## config.mk

```make
export PLATFORM = asap7
export DESIGN_NAME = crossbar_arbiter_flat
export DESIGN_NICKNAME = d
export VERILOG_FILES = /design/src/rtl/crossbar_arbiter_if.sv /design/src/rtl/crossbar_arbiter.sv /design/src/flat_wrapper.sv
export SDC_FILE = /design/constraint.sdc
export NUM_CORES = 1
export LEC_CHECK = 0
export ABC_AREA = 0
export BUFFER_PORTS_ARGS = -buffer_cell BUFx2_ASAP7_75t_R
export CAP_MARGIN = 20
export CORE_MARGIN = 1
export CORE_UTILIZATION = 60
export CORNER = WC
export CTS_CLUSTER_SIZE = 20
export DETAILED_ROUTE_END_ITERATION = 6
export GPL_TIMING_DRIVEN = 0
export PLACE_DENSITY = 0.82
export SLEW_MARGIN = 20
export SYNTH_ARGS = -nofsm -noshare
export SYNTH_HDL_FRONTEND = slang
export SYNTH_SLANG_ARGS = --single-unit
```

## constraint.sdc

```tcl
# times in ps, capacitances in fF
create_clock -name clk -period 890 [get_ports clk]
set_input_delay 133.5 -clock clk [delete_from_list [all_inputs] [get_ports clk]]
set_output_delay 133.5 -clock clk [all_outputs]
set_load 3 [all_outputs]
```

## src/rtl/crossbar_arbiter_if.sv

```systemverilog
// crossbar_arbiter_if: request/command and ownership signals between the crossbar controller and the arbiter
interface crossbar_arbiter_if;
    logic [15:0] request;
    logic        set_owner;
    logic        clr_owner;
    logic [15:0] grant;
    logic [3:0]  owner_id;
    logic        owner_valid;
    logic        hold_timeout;
    logic        protocol_err;
    modport master (
        output request, set_owner, clr_owner,
        input  grant, owner_id, owner_valid, hold_timeout, protocol_err
    );
    modport slave (
        input  request, set_owner, clr_owner,
        output grant, owner_id, owner_valid, hold_timeout, protocol_err
    );
endinterface

```

## src/rtl/crossbar_arbiter.sv

```systemverilog
// crossbar_arbiter: controller-commanded round-robin bus ownership with hold timeout and sticky protocol error
module crossbar_arbiter #(
    parameter int MAX_HOLD = 256
) (
    input logic clk,
    input logic rst,
    crossbar_arbiter_if.slave bus
);
    localparam logic [15:0] HOLD_MAX = 16'(MAX_HOLD);
    logic [3:0]  ptr, win, idx;
    logic        found;
    logic [15:0] grant, hold_cnt;
    logic [3:0]  owner_id;
    logic        owner_valid, protocol_err;
    // first requester at or after ptr, wrapping mod 16
    always_comb begin
        win = '0;
        found = 1'b0;
        idx = '0;
        for (int i = 0; i < 16; i++) begin
            idx = ptr + 4'(i);
            if (!found && bus.request[idx]) begin
                win = idx;
                found = 1'b1;
            end
        end
    end
    // ownership, pointer, hold counter and error flag; clr_owner always wins over set_owner
    always_ff @(posedge clk or posedge rst) begin
        if (rst) begin
            grant <= '0;
            owner_id <= '0;
            owner_valid <= 1'b0;
            ptr <= '0;
            hold_cnt <= '0;
            protocol_err <= 1'b0;
        end else begin
            if (owner_valid && hold_cnt != HOLD_MAX)
                hold_cnt <= hold_cnt + 16'd1;
            if (bus.clr_owner) begin
                grant <= '0;
                owner_id <= '0;
                owner_valid <= 1'b0;
                hold_cnt <= '0;
                if (bus.set_owner || !owner_valid)
                    protocol_err <= 1'b1;
            end else if (bus.set_owner) begin
                if (owner_valid)
                    protocol_err <= 1'b1;
                else if (found) begin
                    grant <= 16'd1 << win;
                    owner_id <= win;
                    owner_valid <= 1'b1;
                    ptr <= win + 4'd1;
                    hold_cnt <= 16'd1;
                end
            end
        end
    end
    assign bus.grant = grant;
    assign bus.owner_id = owner_id;
    assign bus.owner_valid = owner_valid;
    assign bus.hold_timeout = owner_valid && hold_cnt == HOLD_MAX;
    assign bus.protocol_err = protocol_err;
endmodule

```

## src/flat_wrapper.sv

```systemverilog
// flat-port wrapper written by rule: the top's interface ports become plain ports
module crossbar_arbiter_flat 
#(
    parameter int MAX_HOLD = 256
)
  (clk, rst, bus_request, bus_set_owner, bus_clr_owner, bus_grant, bus_owner_id, bus_owner_valid, bus_hold_timeout, bus_protocol_err);
  crossbar_arbiter_if bus_i ();
  input logic clk;
  input logic rst;
  input wire logic [$bits(bus_i.request)-1:0] bus_request;
  input wire logic [$bits(bus_i.set_owner)-1:0] bus_set_owner;
  input wire logic [$bits(bus_i.clr_owner)-1:0] bus_clr_owner;
  output wire logic [$bits(bus_i.grant)-1:0] bus_grant;
  output wire logic [$bits(bus_i.owner_id)-1:0] bus_owner_id;
  output wire logic [$bits(bus_i.owner_valid)-1:0] bus_owner_valid;
  output wire logic [$bits(bus_i.hold_timeout)-1:0] bus_hold_timeout;
  output wire logic [$bits(bus_i.protocol_err)-1:0] bus_protocol_err;
  assign bus_i.request = bus_request;
  assign bus_i.set_owner = bus_set_owner;
  assign bus_i.clr_owner = bus_clr_owner;
  assign bus_grant = bus_i.grant;
  assign bus_owner_id = bus_i.owner_id;
  assign bus_owner_valid = bus_i.owner_valid;
  assign bus_hold_timeout = bus_i.hold_timeout;
  assign bus_protocol_err = bus_i.protocol_err;
  crossbar_arbiter #(.MAX_HOLD(MAX_HOLD)) u_core (.clk(clk), .rst(rst), .bus(bus_i));
endmodule
```

==> impl_metrics.yaml, run 1 <==
routing:
  wl_m2_um: 482
  firstDrtPassIters: 4
  routed_via_density: 7.84
  wl_m3_um: 816
  wl_mm: 1.49
  wire_per_inst_um: 2.14
  vias: 5446
  m4_length_um: 150
  antenna_left: 0
  highest_layer: "M5"
  drt_iter0_markers: 117
  route.detailed.drc: 0
sta:
  fin_crit_sh_pct: 96.6
  skew_ps: 8.16
  fmax_mhz: 1160
  maxSlewViolCount: 0
  slew_headroom_pct: 66.8
  rsz0062_at_grt: "false"
  setup_tns_ps: 0
  fin_crit_ps: 860
  hold_viol: 0
  max_slew.worst_pin.slew_ps: 106
  setup_viol_count_final: 0
floorplanning:
  rows: 38
  core-area_um2: 107
  start_util_pct: 61.3
  die_w_um: 12.5
  fp.dieArea_um2: 155
  num_io_pins: 43
  die_h_um: 12.5
clocking:
  cts_hold_buf: 0
  clockBufferDepth: 2
  path_clk_slew_ps: 58
  clock_sinks: 42
  cts_tree: "built"
  htreeDepth: 2
  root_buffer: "BUFx2"
  insertion_delay_ps: 82
  cts_made_buffers: 5
yosys:
  ys_seq_elements: 42
  yosysWarnings: 1
  synthArstFlopShare_pct: 100
  yosys.area.top_type_share_pct: 24.3
  yosysTopAreaCell: "DFFASRHQNx1"
  yosysUniqueCellTypes: 47
  synth_top_flop_cell: "DFFASRHQNx1"
  seq_area_frac_synth_pct: 24.3
  avgSynthCellArea_um2: 0.125
  syn_area_um2: 65.5
  ys_top_cells_by_area: "DFFASRHQNx1 24%, OA211x2 6.4%, NAND2x1 6.1%"
  netlist_instances: 523
placement:
  portBuffers: 42
  placement.cell_area_um2: 73.0
  gp_congestion: 0.582
  place_inst: 684
  hpwl_mm: 1.22
global_route:
  grt_pass1_wl_mm: 2.34
  grt.total_usage_pct: 11.8
  grt.overflow.total: 0
  grt_max_degree: 18
  first_global_vias: 4885
critical_path:
  crit_fanout: 10
  reg2reg_depth: 15
  startpoint: "u_core.ptr[1]"
  cp.required_ps: 942
  r2r_start: "u_core.ptr[1]"
  crit_type: "reg -> reg"
  reg2reg_to: "u_core.ptr[3]"
  worstSetupStartpointType: "register"
  rrSetupSlack_ps: 30
  end_kind: "register"
  cp.arrival_ps: 912
cells_and_area:
  final_util_pct: 69.2
  areaGrowthSynthToFinish_pct: 12.9
  diodes: 0
  fin_nets: 639
  final_cells: 695
  fill_cells: 559
  final_cell_area_um2: 74.0
  drive_gt1_share_pct: 38.8
status:
  status: "finished clean"
job:
  cap_viol_max_count: 0
min_path:
  hold_path_class: "in -> async"
-- how the worst max path moves through the flow --
stage / endpoint / slack [ps] / depth (start not counted)
after global placement: u_core.bus.grant[3] / 6 / 14
after CTS: u_core.bus.grant[1] / 7 / 14
after detailed placement: u_core.bus.grant[3] / -0.4 / 14
final: u_core.ptr[3] / 30 / 15
after global routing: u_core.ptr[3] / 6 / 15
after floorplan: u_core.bus.grant[0] / 104 / 14
-- stage by stage --
| step | hold slack (ps) | setup slack [ps] |
|---|---|---|
| final | 53.8 | 30.3 |
| after global routing | 50.2 | 5.65 |
| after CTS | 51.9 | 7.01 |
| after detailed placement | 102 | -0.362 |
| after global placement | 100 | 6.16 |
| after floorplan | 103 | 104 |
-- Yosys cell counts, drive strengths merged (2+ instances only) --
| cell | instances |
|---|---|
| OR4 | 8 |
| AND4 | 15 |
| AOI21 | 10 |
| AOI211 | 4 |
| DFFASRHQN | 42 |
| AO221 | 4 |
| AO32 | 18 |
| AND3 | 34 |
| NAND3 | 4 |
| AO211 | 3 |
| OR2 | 15 |
| OAI22 | 3 |
| NOR3 | 6 |
| AND5 | 8 |
| OA31 | 2 |
| XNOR2 | 9 |
| NAND2 | 48 |
| OA21 | 19 |
| OA211 | 36 |
| AND2 | 32 |
| BUF | 42 |
| NOR2 | 18 |
| OAI21 | 11 |
| XOR2 | 4 |
| INV | 50 |
| AO21 | 18 |
| OR3 | 27 |
| AOI22 | 11 |
| OA33 | 7 |
| OA22 | 4 |
| AO22 | 7 |
-- per-layer routing --
| metal | track usage [%] | up-vias |
|---|---|---|
| M2 | 24.6 | 2966 |
| M6 | 0 | 0 |
| M7 | 0 | - |
| M5 | 2.80 | 0 |
| M4 | 1.89 | 37 |
| M3 | 27.5 | 378 |
| M1 | - | 2065 |
-- sequential cells by signal, indices dropped and copies added, names as in the netlist --
| signal | flops |
|---|---|
| u_core.ptr | 4 |
| u_core.hold_cnt | 16 |
| u_core.bus.owner_id | 4 |
| u_core.bus.grant | 16 |
| u_core.bus.protocol_err | 1 |
| u_core.bus.owner_valid | 1 |
-- placed cells by master, fill, tap and decap left out, drive strengths merged, types with 18 or more instances in the layout --
master	synthesis	final
AND2	32	32
AND3	34	34
AO21	18	18
AO32	18	18
BUF	42	96
DFFASRHQN	42	42
INV	50	51
NAND2	48	48
NOR2	18	18
OA21	19	19
OA211	36	36
OR3	27	27
TIEHI	1	42
-- worst max-delay path: stages (launching register included) --
cell and delay [ps]:
DFFASRHQNx1 116, BUFx12f 42, BUFx4f 38, NAND2x1 29
XNOR2x2 76, AND2x2 47, AO22x1 57, NOR2x1 35
AND4x2 75, BUFx6f 41, AND5x2 66, AOI21x1 37
NAND3x2 54, NOR2x2 44, AND3x1 41, AOI221x1 22
-- area by class of cell --
class                           instances  area (µm²)  share of cell area [%]
Buffer                                 42        4.24                    5.73
Multi-Input combinational cell        388        43.2                    58.3
Tap cell                               76        2.22                    2.99
Timing Repair Buffer                   48        3.83                    5.18
Clock inverter                          1      0.0729                  0.0985
Tie cell                               42        1.84                    2.48
Inverter                               50        2.20                    2.97
Clock buffer                            6       0.539                   0.729
Sequential cell                        42        15.9                    21.5
-- cell families after synthesis --
kind of cell | after synthesis | synth area share, %
flops | 42 | 24.3
other cells | 1 | 0.0667
simple gates | 215 | 32.3
compound gates | 160 | 30.3
xor+xnor | 13 | 3.20
buf+inv | 92 | 9.79
-- repair_timing --
action | 4_1_cts | 5_1_grt
pin swaps | 0 | 2
endpoints found under the hold margin | 0 | 0
setup buffers | 1 | 2
setup endpoints to repair | 10 | 31
resized for setup | 0 | 1
cloned | 0 | 1
Power of run 1 is not shown: default switching activity piles up to over one toggle a cycle in this logic, so the estimate is an artifact.
==> run 2, diff against run 1 <==
==> constraint.sdc (replaced) <==
# times in ps, capacitances in fF
create_clock -name clk -period 890 [get_ports clk]
set_input_delay 44.5 -clock clk [delete_from_list [all_inputs] [get_ports clk]]
set_output_delay 44.5 -clock clk [all_outputs]
set_load 3 [all_outputs]
==> run 2 against run 1 <==
Against the previous run: global-route usage is essentially flat; via count up 0.59%; die area is the same; first-iteration DRC count increased by 10%; sequential cell count stayed put; fmax shrank 0.15%; worst hold slack lost 42 ps; worst setup slack lost 1.3 ps; register-to-register slack barely moved; non-clock buffer count increased by 2.
==> impl_metrics.yaml, run 2 (synthesized netlist as in run 1, its figures left out) <==
min_path:
  worst_hold_path.endpoint: "u_core.bus.owner_valid"
  hold_path_class: "in -> reg"
  min_from: "bus_clr_owner"
  holdPathStages: 3
critical_path:
  worstSetupStartpointType: "register"
  cp.required_ps: 942
  reg2reg_to: "u_core.ptr[3]"
  max_stage_delay_ps: 116
  crit_type: "reg -> reg"
  critPathBufInv: 3
  reg2reg_depth: 15
  r2r_start: "u_core.ptr[1]"
  crit_chain: "BUFx12f > BUFx4f > NAND2x1 > XNOR2x2 > AND2x2 > AO22x1 > NOR2x1 > AND4x2 > BUFx6f > AND5x2 > AOI21x1 > NAND3x2 > NOR2x2 > AND3x1 > AOI221x1"
  startpoint: "u_core.ptr[1]"
  crit_family: "simple AND/OR/NAND/NOR gates"
  cp_slowest_cell: "DFFASRHQNx1"
  crit_fanout: 10
  end_kind: "register"
  cp.arrival_ps: 913
  rrSetupSlack_ps: 29
floorplanning:
  fp.dieArea_um2: 155
  start_util_pct: 61.3
  rows: 38
  core-area_um2: 107
  die_w_um: 12.5
  die_h_um: 12.5
  num_io_pins: 43
sta:
  maxSlewViolCount: 0
  setup_viol_count_final: 0
  hold_viol: 0
  max_slew.worst_pin.slew_ps: 106
  fmax_mhz: 1160
  fin_crit_sh_pct: 96.7
  slew_headroom_pct: 66.8
  rsz0062_at_grt: "false"
  whs_ps: 12.3
  fin_crit_ps: 861
  skew_ps: 8.32
clocking:
  cts_tree: "built"
  insertion_delay_ps: 82
  path_clk_slew_ps: 57
  cts_made_buffers: 5
  clock_sinks: 42
  root_buffer: "BUFx2"
  clockBufferDepth: 2
  htreeDepth: 2
routing:
  route.detailed.drc: 0
  wl_m3_um: 822
  wl_mm: 1.49
  antenna_left: 0
  routed_via_density: 7.86
  drt_iter0_markers: 129
  firstDrtPassIters: 4
  wire_per_inst_um: 2.14
  m4_length_um: 147
  vias: 5478
  wl_m2_um: 486
cells_and_area:
  fill_cells: 557
  fin_nets: 641
  multi_input_comb_area_um2: 43.2
  areaGrowthSynthToFinish_pct: 13.2
  layout_commonest_cell: "BUFx2"
  final_util_pct: 69.4
  drive_gt1_share_pct: 39.0
  layout_common_cells: "67 x BUFx2, 49 x INVx1, 46 x NAND2x1"
  diodes: 0
  reg_top3: "u_core.bus.grant: 16 flops, u_core.hold_cnt: 16 flops"
  final_cells: 697
  ff_latch_area_um2: 15.9
global_route:
  first_global_vias: 4903
  grt_max_degree: 18
  grt_pass1_wl_mm: 2.35
  grt.overflow.total: 0
  grt.total_usage_pct: 11.8
job:
  cap_viol_max_count: 0
status:
  status: "finished clean"
placement:
  portBuffers: 42
  place_inst: 684
  gp_congestion: 0.582
  hpwl_mm: 1.22
run 2: how the worst max path moves through the flow:
stage / endpoint / slack, ps / depth (start not counted)
final: u_core.ptr[3] / 29 / 15
after global routing: u_core.ptr[3] / 6 / 15
after CTS: u_core.bus.grant[1] / 7 / 14
after detailed placement: u_core.bus.grant[3] / -0.4 / 14
after global placement: u_core.bus.grant[3] / 6 / 14
after floorplan: u_core.bus.grant[0] / 104 / 14
run 2: worst min-delay path, cell delays in order:
cell,delay [ps]
BUFx2,24
INVx1,25
OA21x2,33
run 2: final cells by class:
cell class,instances,share of cell area (%)
flip-flops and latches,42,21.5
plain buffers,42,5.72
repair buffers,50,5.37
multi-input cells,388,58.2
tie cells,42,2.48
clock buffers,6,0.727
clock inverters,1,0.0983
inverters,50,2.97
well taps,76,2.99
run 2: timing repair:
action,4_1_cts,5_1_grt
hold buffers,2,0
endpoints found under the hold margin,9,0
pin swaps,0,2
setup buffers,1,2
resized for setup,0,1
endpoints found under the setup margin,10,31
gates cloned,0,1
run 2: metal layers:
metal	GRT usage, %	share of wire [%]	vias up
M7	0	0	-
M6	0	0	0
M5	2.80	2.4	0
M4	1.89	9.8	29
M3	27.6	55	375
M2	24.6	33	3006
M1	-	-	2068
run 2: metrics by stage:
stage	cell area (µm²)	setup WS [ps]	setup TNS [ps]
2_1_floorplan	67.3	104	0
3_3_place_gp	72.6	6.16	0
3_5_place_dp	73.0	-0.362	-0.362
4_1_cts	73.9	7.01	0
5_1_grt	74.2	5.65	0
6_report	74.2	29.0	0
Power of run 2 is left out for the same reason.
==> run 3, diff against run 2 <==
Settings changed: PLACE_DENSITY 0.82 to unset, PLACE_DENSITY_LB_ADDON set to 0.08.
==> run 3 against run 2 <==
Against the previous run: non-clock buffer count up 5; first-iteration DRC count increased by 24%; global-route usage grew 0.29 points; register-to-register slack got worse by 17 ps; core utilization rose by 0.44 points; critical path type unchanged; largest cell class unchanged.
==> impl_metrics.yaml, run 3 (synthesized netlist as in run 1, its figures left out) <==
cells_and_area:
  layout_commonest_cell: "BUFx2"
  final_util_pct: 69.8
  reg_top3: "u_core.bus.grant: 16 flops, u_core.hold_cnt: 16 flops"
  areaGrowthSynthToFinish_pct: 13.9
  fin_nets: 646
  drive_gt1_share_pct: 39.7
  diodes: 0
  layout_common_cells: "70 x BUFx2, 48 x INVx1, 46 x NAND2x1"
floorplanning:
  die_w_um: 12.5
  rows: 38
  start_util_pct: 61.3
  core-area_um2: 107
  fp.dieArea_um2: 155
  num_io_pins: 43
  die_h_um: 12.5
sta:
  fin_crit_sh_pct: 98.6
  fin_crit_ps: 878
  rsz0062_at_grt: "false"
  maxSlewViolCount: 0
  skew_ps: 9.47
  fmax_mhz: 1140
  max_slew.worst_pin.slew_ps: 116
  setup_ws_ps: 12.3
  slew_headroom_pct: 63.6
  hold_viol: 0
  setup_viol_count_final: 0
placement:
  gp_congestion: 0.581
  hpwl_mm: 1.23
  pre_cts_ws_ps: -10.1
  portBuffers: 42
routing:
  vias: 5701
  antenna_left: 0
  wire_per_inst_um: 2.19
  wl_mm: 1.54
  routed_via_density: 8.11
  drt_iter0_markers: 160
  firstDrtPassIters: 4
  route.detailed.drc: 0
critical_path:
  max_stage_delay_ps: 133
  cp.arrival_ps: 933
  critPathBufInv: 5
  crit_family: "simple AND/OR/NAND/NOR gates"
  worstSetupStartpointType: "register"
  cp.required_ps: 946
  end_kind: "register"
  cp_slowest_cell: "DFFASRHQNx1"
  crit_fanout: 10
  crit_chain: "BUFx2 > OR3x1 > AND2x2 > OR4x1 > AND3x1 > OA21x2 > BUFx3 > AND4x2 > BUFx6f > AND5x2 > AOI21x1 > AOI21x1 > BUFx3 > AO32x1 > BUFx2"
  crit_type: "reg -> reg"
clocking:
  clockBufferDepth: 2
  path_clk_slew_ps: 62
  root_buffer: "BUFx2"
  cts_made_buffers: 5
  cts_tree: "built"
  insertion_delay_ps: 83
  htreeDepth: 2
  clock_sinks: 42
global_route:
  first_global_vias: 4972
  grt.total_usage_pct: 12.1
  grt_pass1_wl_mm: 2.43
  grt.overflow.total: 0
  grt_max_degree: 18
job:
  cap_viol_max_count: 0
status:
  status: "finished clean"
min_path:
  hold_path_class: "in -> reg"
-- run 3: what timing repair did --
| item | CTS | global route |
|---|---|---|
| gates resized for setup | 0 | 6 |
| pin swaps | 1 | 4 |
| endpoints found under the setup margin | 26 | 28 |
| hold buffers | 2 | 0 |
| setup buffers | 1 | 7 |
| gates cloned | 0 | 1 |
| endpoints found under the hold margin | 8 | 0 |
-- run 3: layout make-up --
| cell class | instances | area, µm² |
|---|---|---|
| inverters | 50 | 2.22 |
| clock buffers | 6 | 0.437 |
| repair buffers | 55 | 4.36 |
| multi-input cells | 388 | 43.2 |
| flip-flops and latches | 42 | 15.9 |
| clock inverters | 2 | 0.160 |
| plain buffers | 42 | 4.33 |
| fillers | 597 | 32.3 |
| tie cells | 42 | 1.84 |
| well taps | 76 | 2.22 |
-- run 3: routing by layer --
| metal | global-route usage, % | routed length, µm |
|---|---|---|
| M4 | 2.05 | 180 |
| M5 | 2.37 | 35 |
| M3 | 26.7 | 816 |
| M2 | 27.3 | 511 |
| M6 | 0 | 0 |
| M7 | 0 | 0 |
-- run 3: worst paths after layout --
kind | endpoint | from | slack, ps | cells past startpoint
worst max-delay path | u_core.bus.grant[0] | u_core.ptr[0] | 12 | 15
worst min-delay path | u_core.bus.protocol_err | bus_clr_owner | 11 | 4
worst max register to register | u_core.bus.grant[0] | u_core.ptr[0] | 12 | 15
worst min register to register | u_core.bus.owner_id[2] | u_core.bus.owner_id[2] | 98 | 2
max in group asynchronous | u_core.bus.grant[3] | rst | 781 | 5
min in group asynchronous | u_core.bus.owner_id[2] | rst | 13 | 4
-- run 3: tightest hold or removal path, delay by kind of cell --
| family | cells | cell delay [ps] |
|---|---|---|
| buffers and inverters | 2 | 38 |
| AO/OA/AOI/OAI | 1 | 32 |
| AND/OR/NAND/NOR | 1 | 14 |
-- run 3: through the flow --
| stage | cell area [µm²] | TNS, ps | hold WS [ps] | std cells |
|---|---|---|---|---|
| 5_1_grt | 74.6 | 0 | 8.91 | 703 |
| 4_1_cts | 73.8 | 0 | 9.07 | 695 |
| 3_5_place_dp | 73.0 | -90.2 | 64.8 | 684 |
| 3_3_place_gp | 72.6 | -2.97 | 99.6 | 682 |
| 2_1_floorplan | 67.3 | 0 | 74.0 | 564 |
| 6_report | 74.6 | 0 | 11.2 | 703 |
Power of run 3 is left out for the same reason.
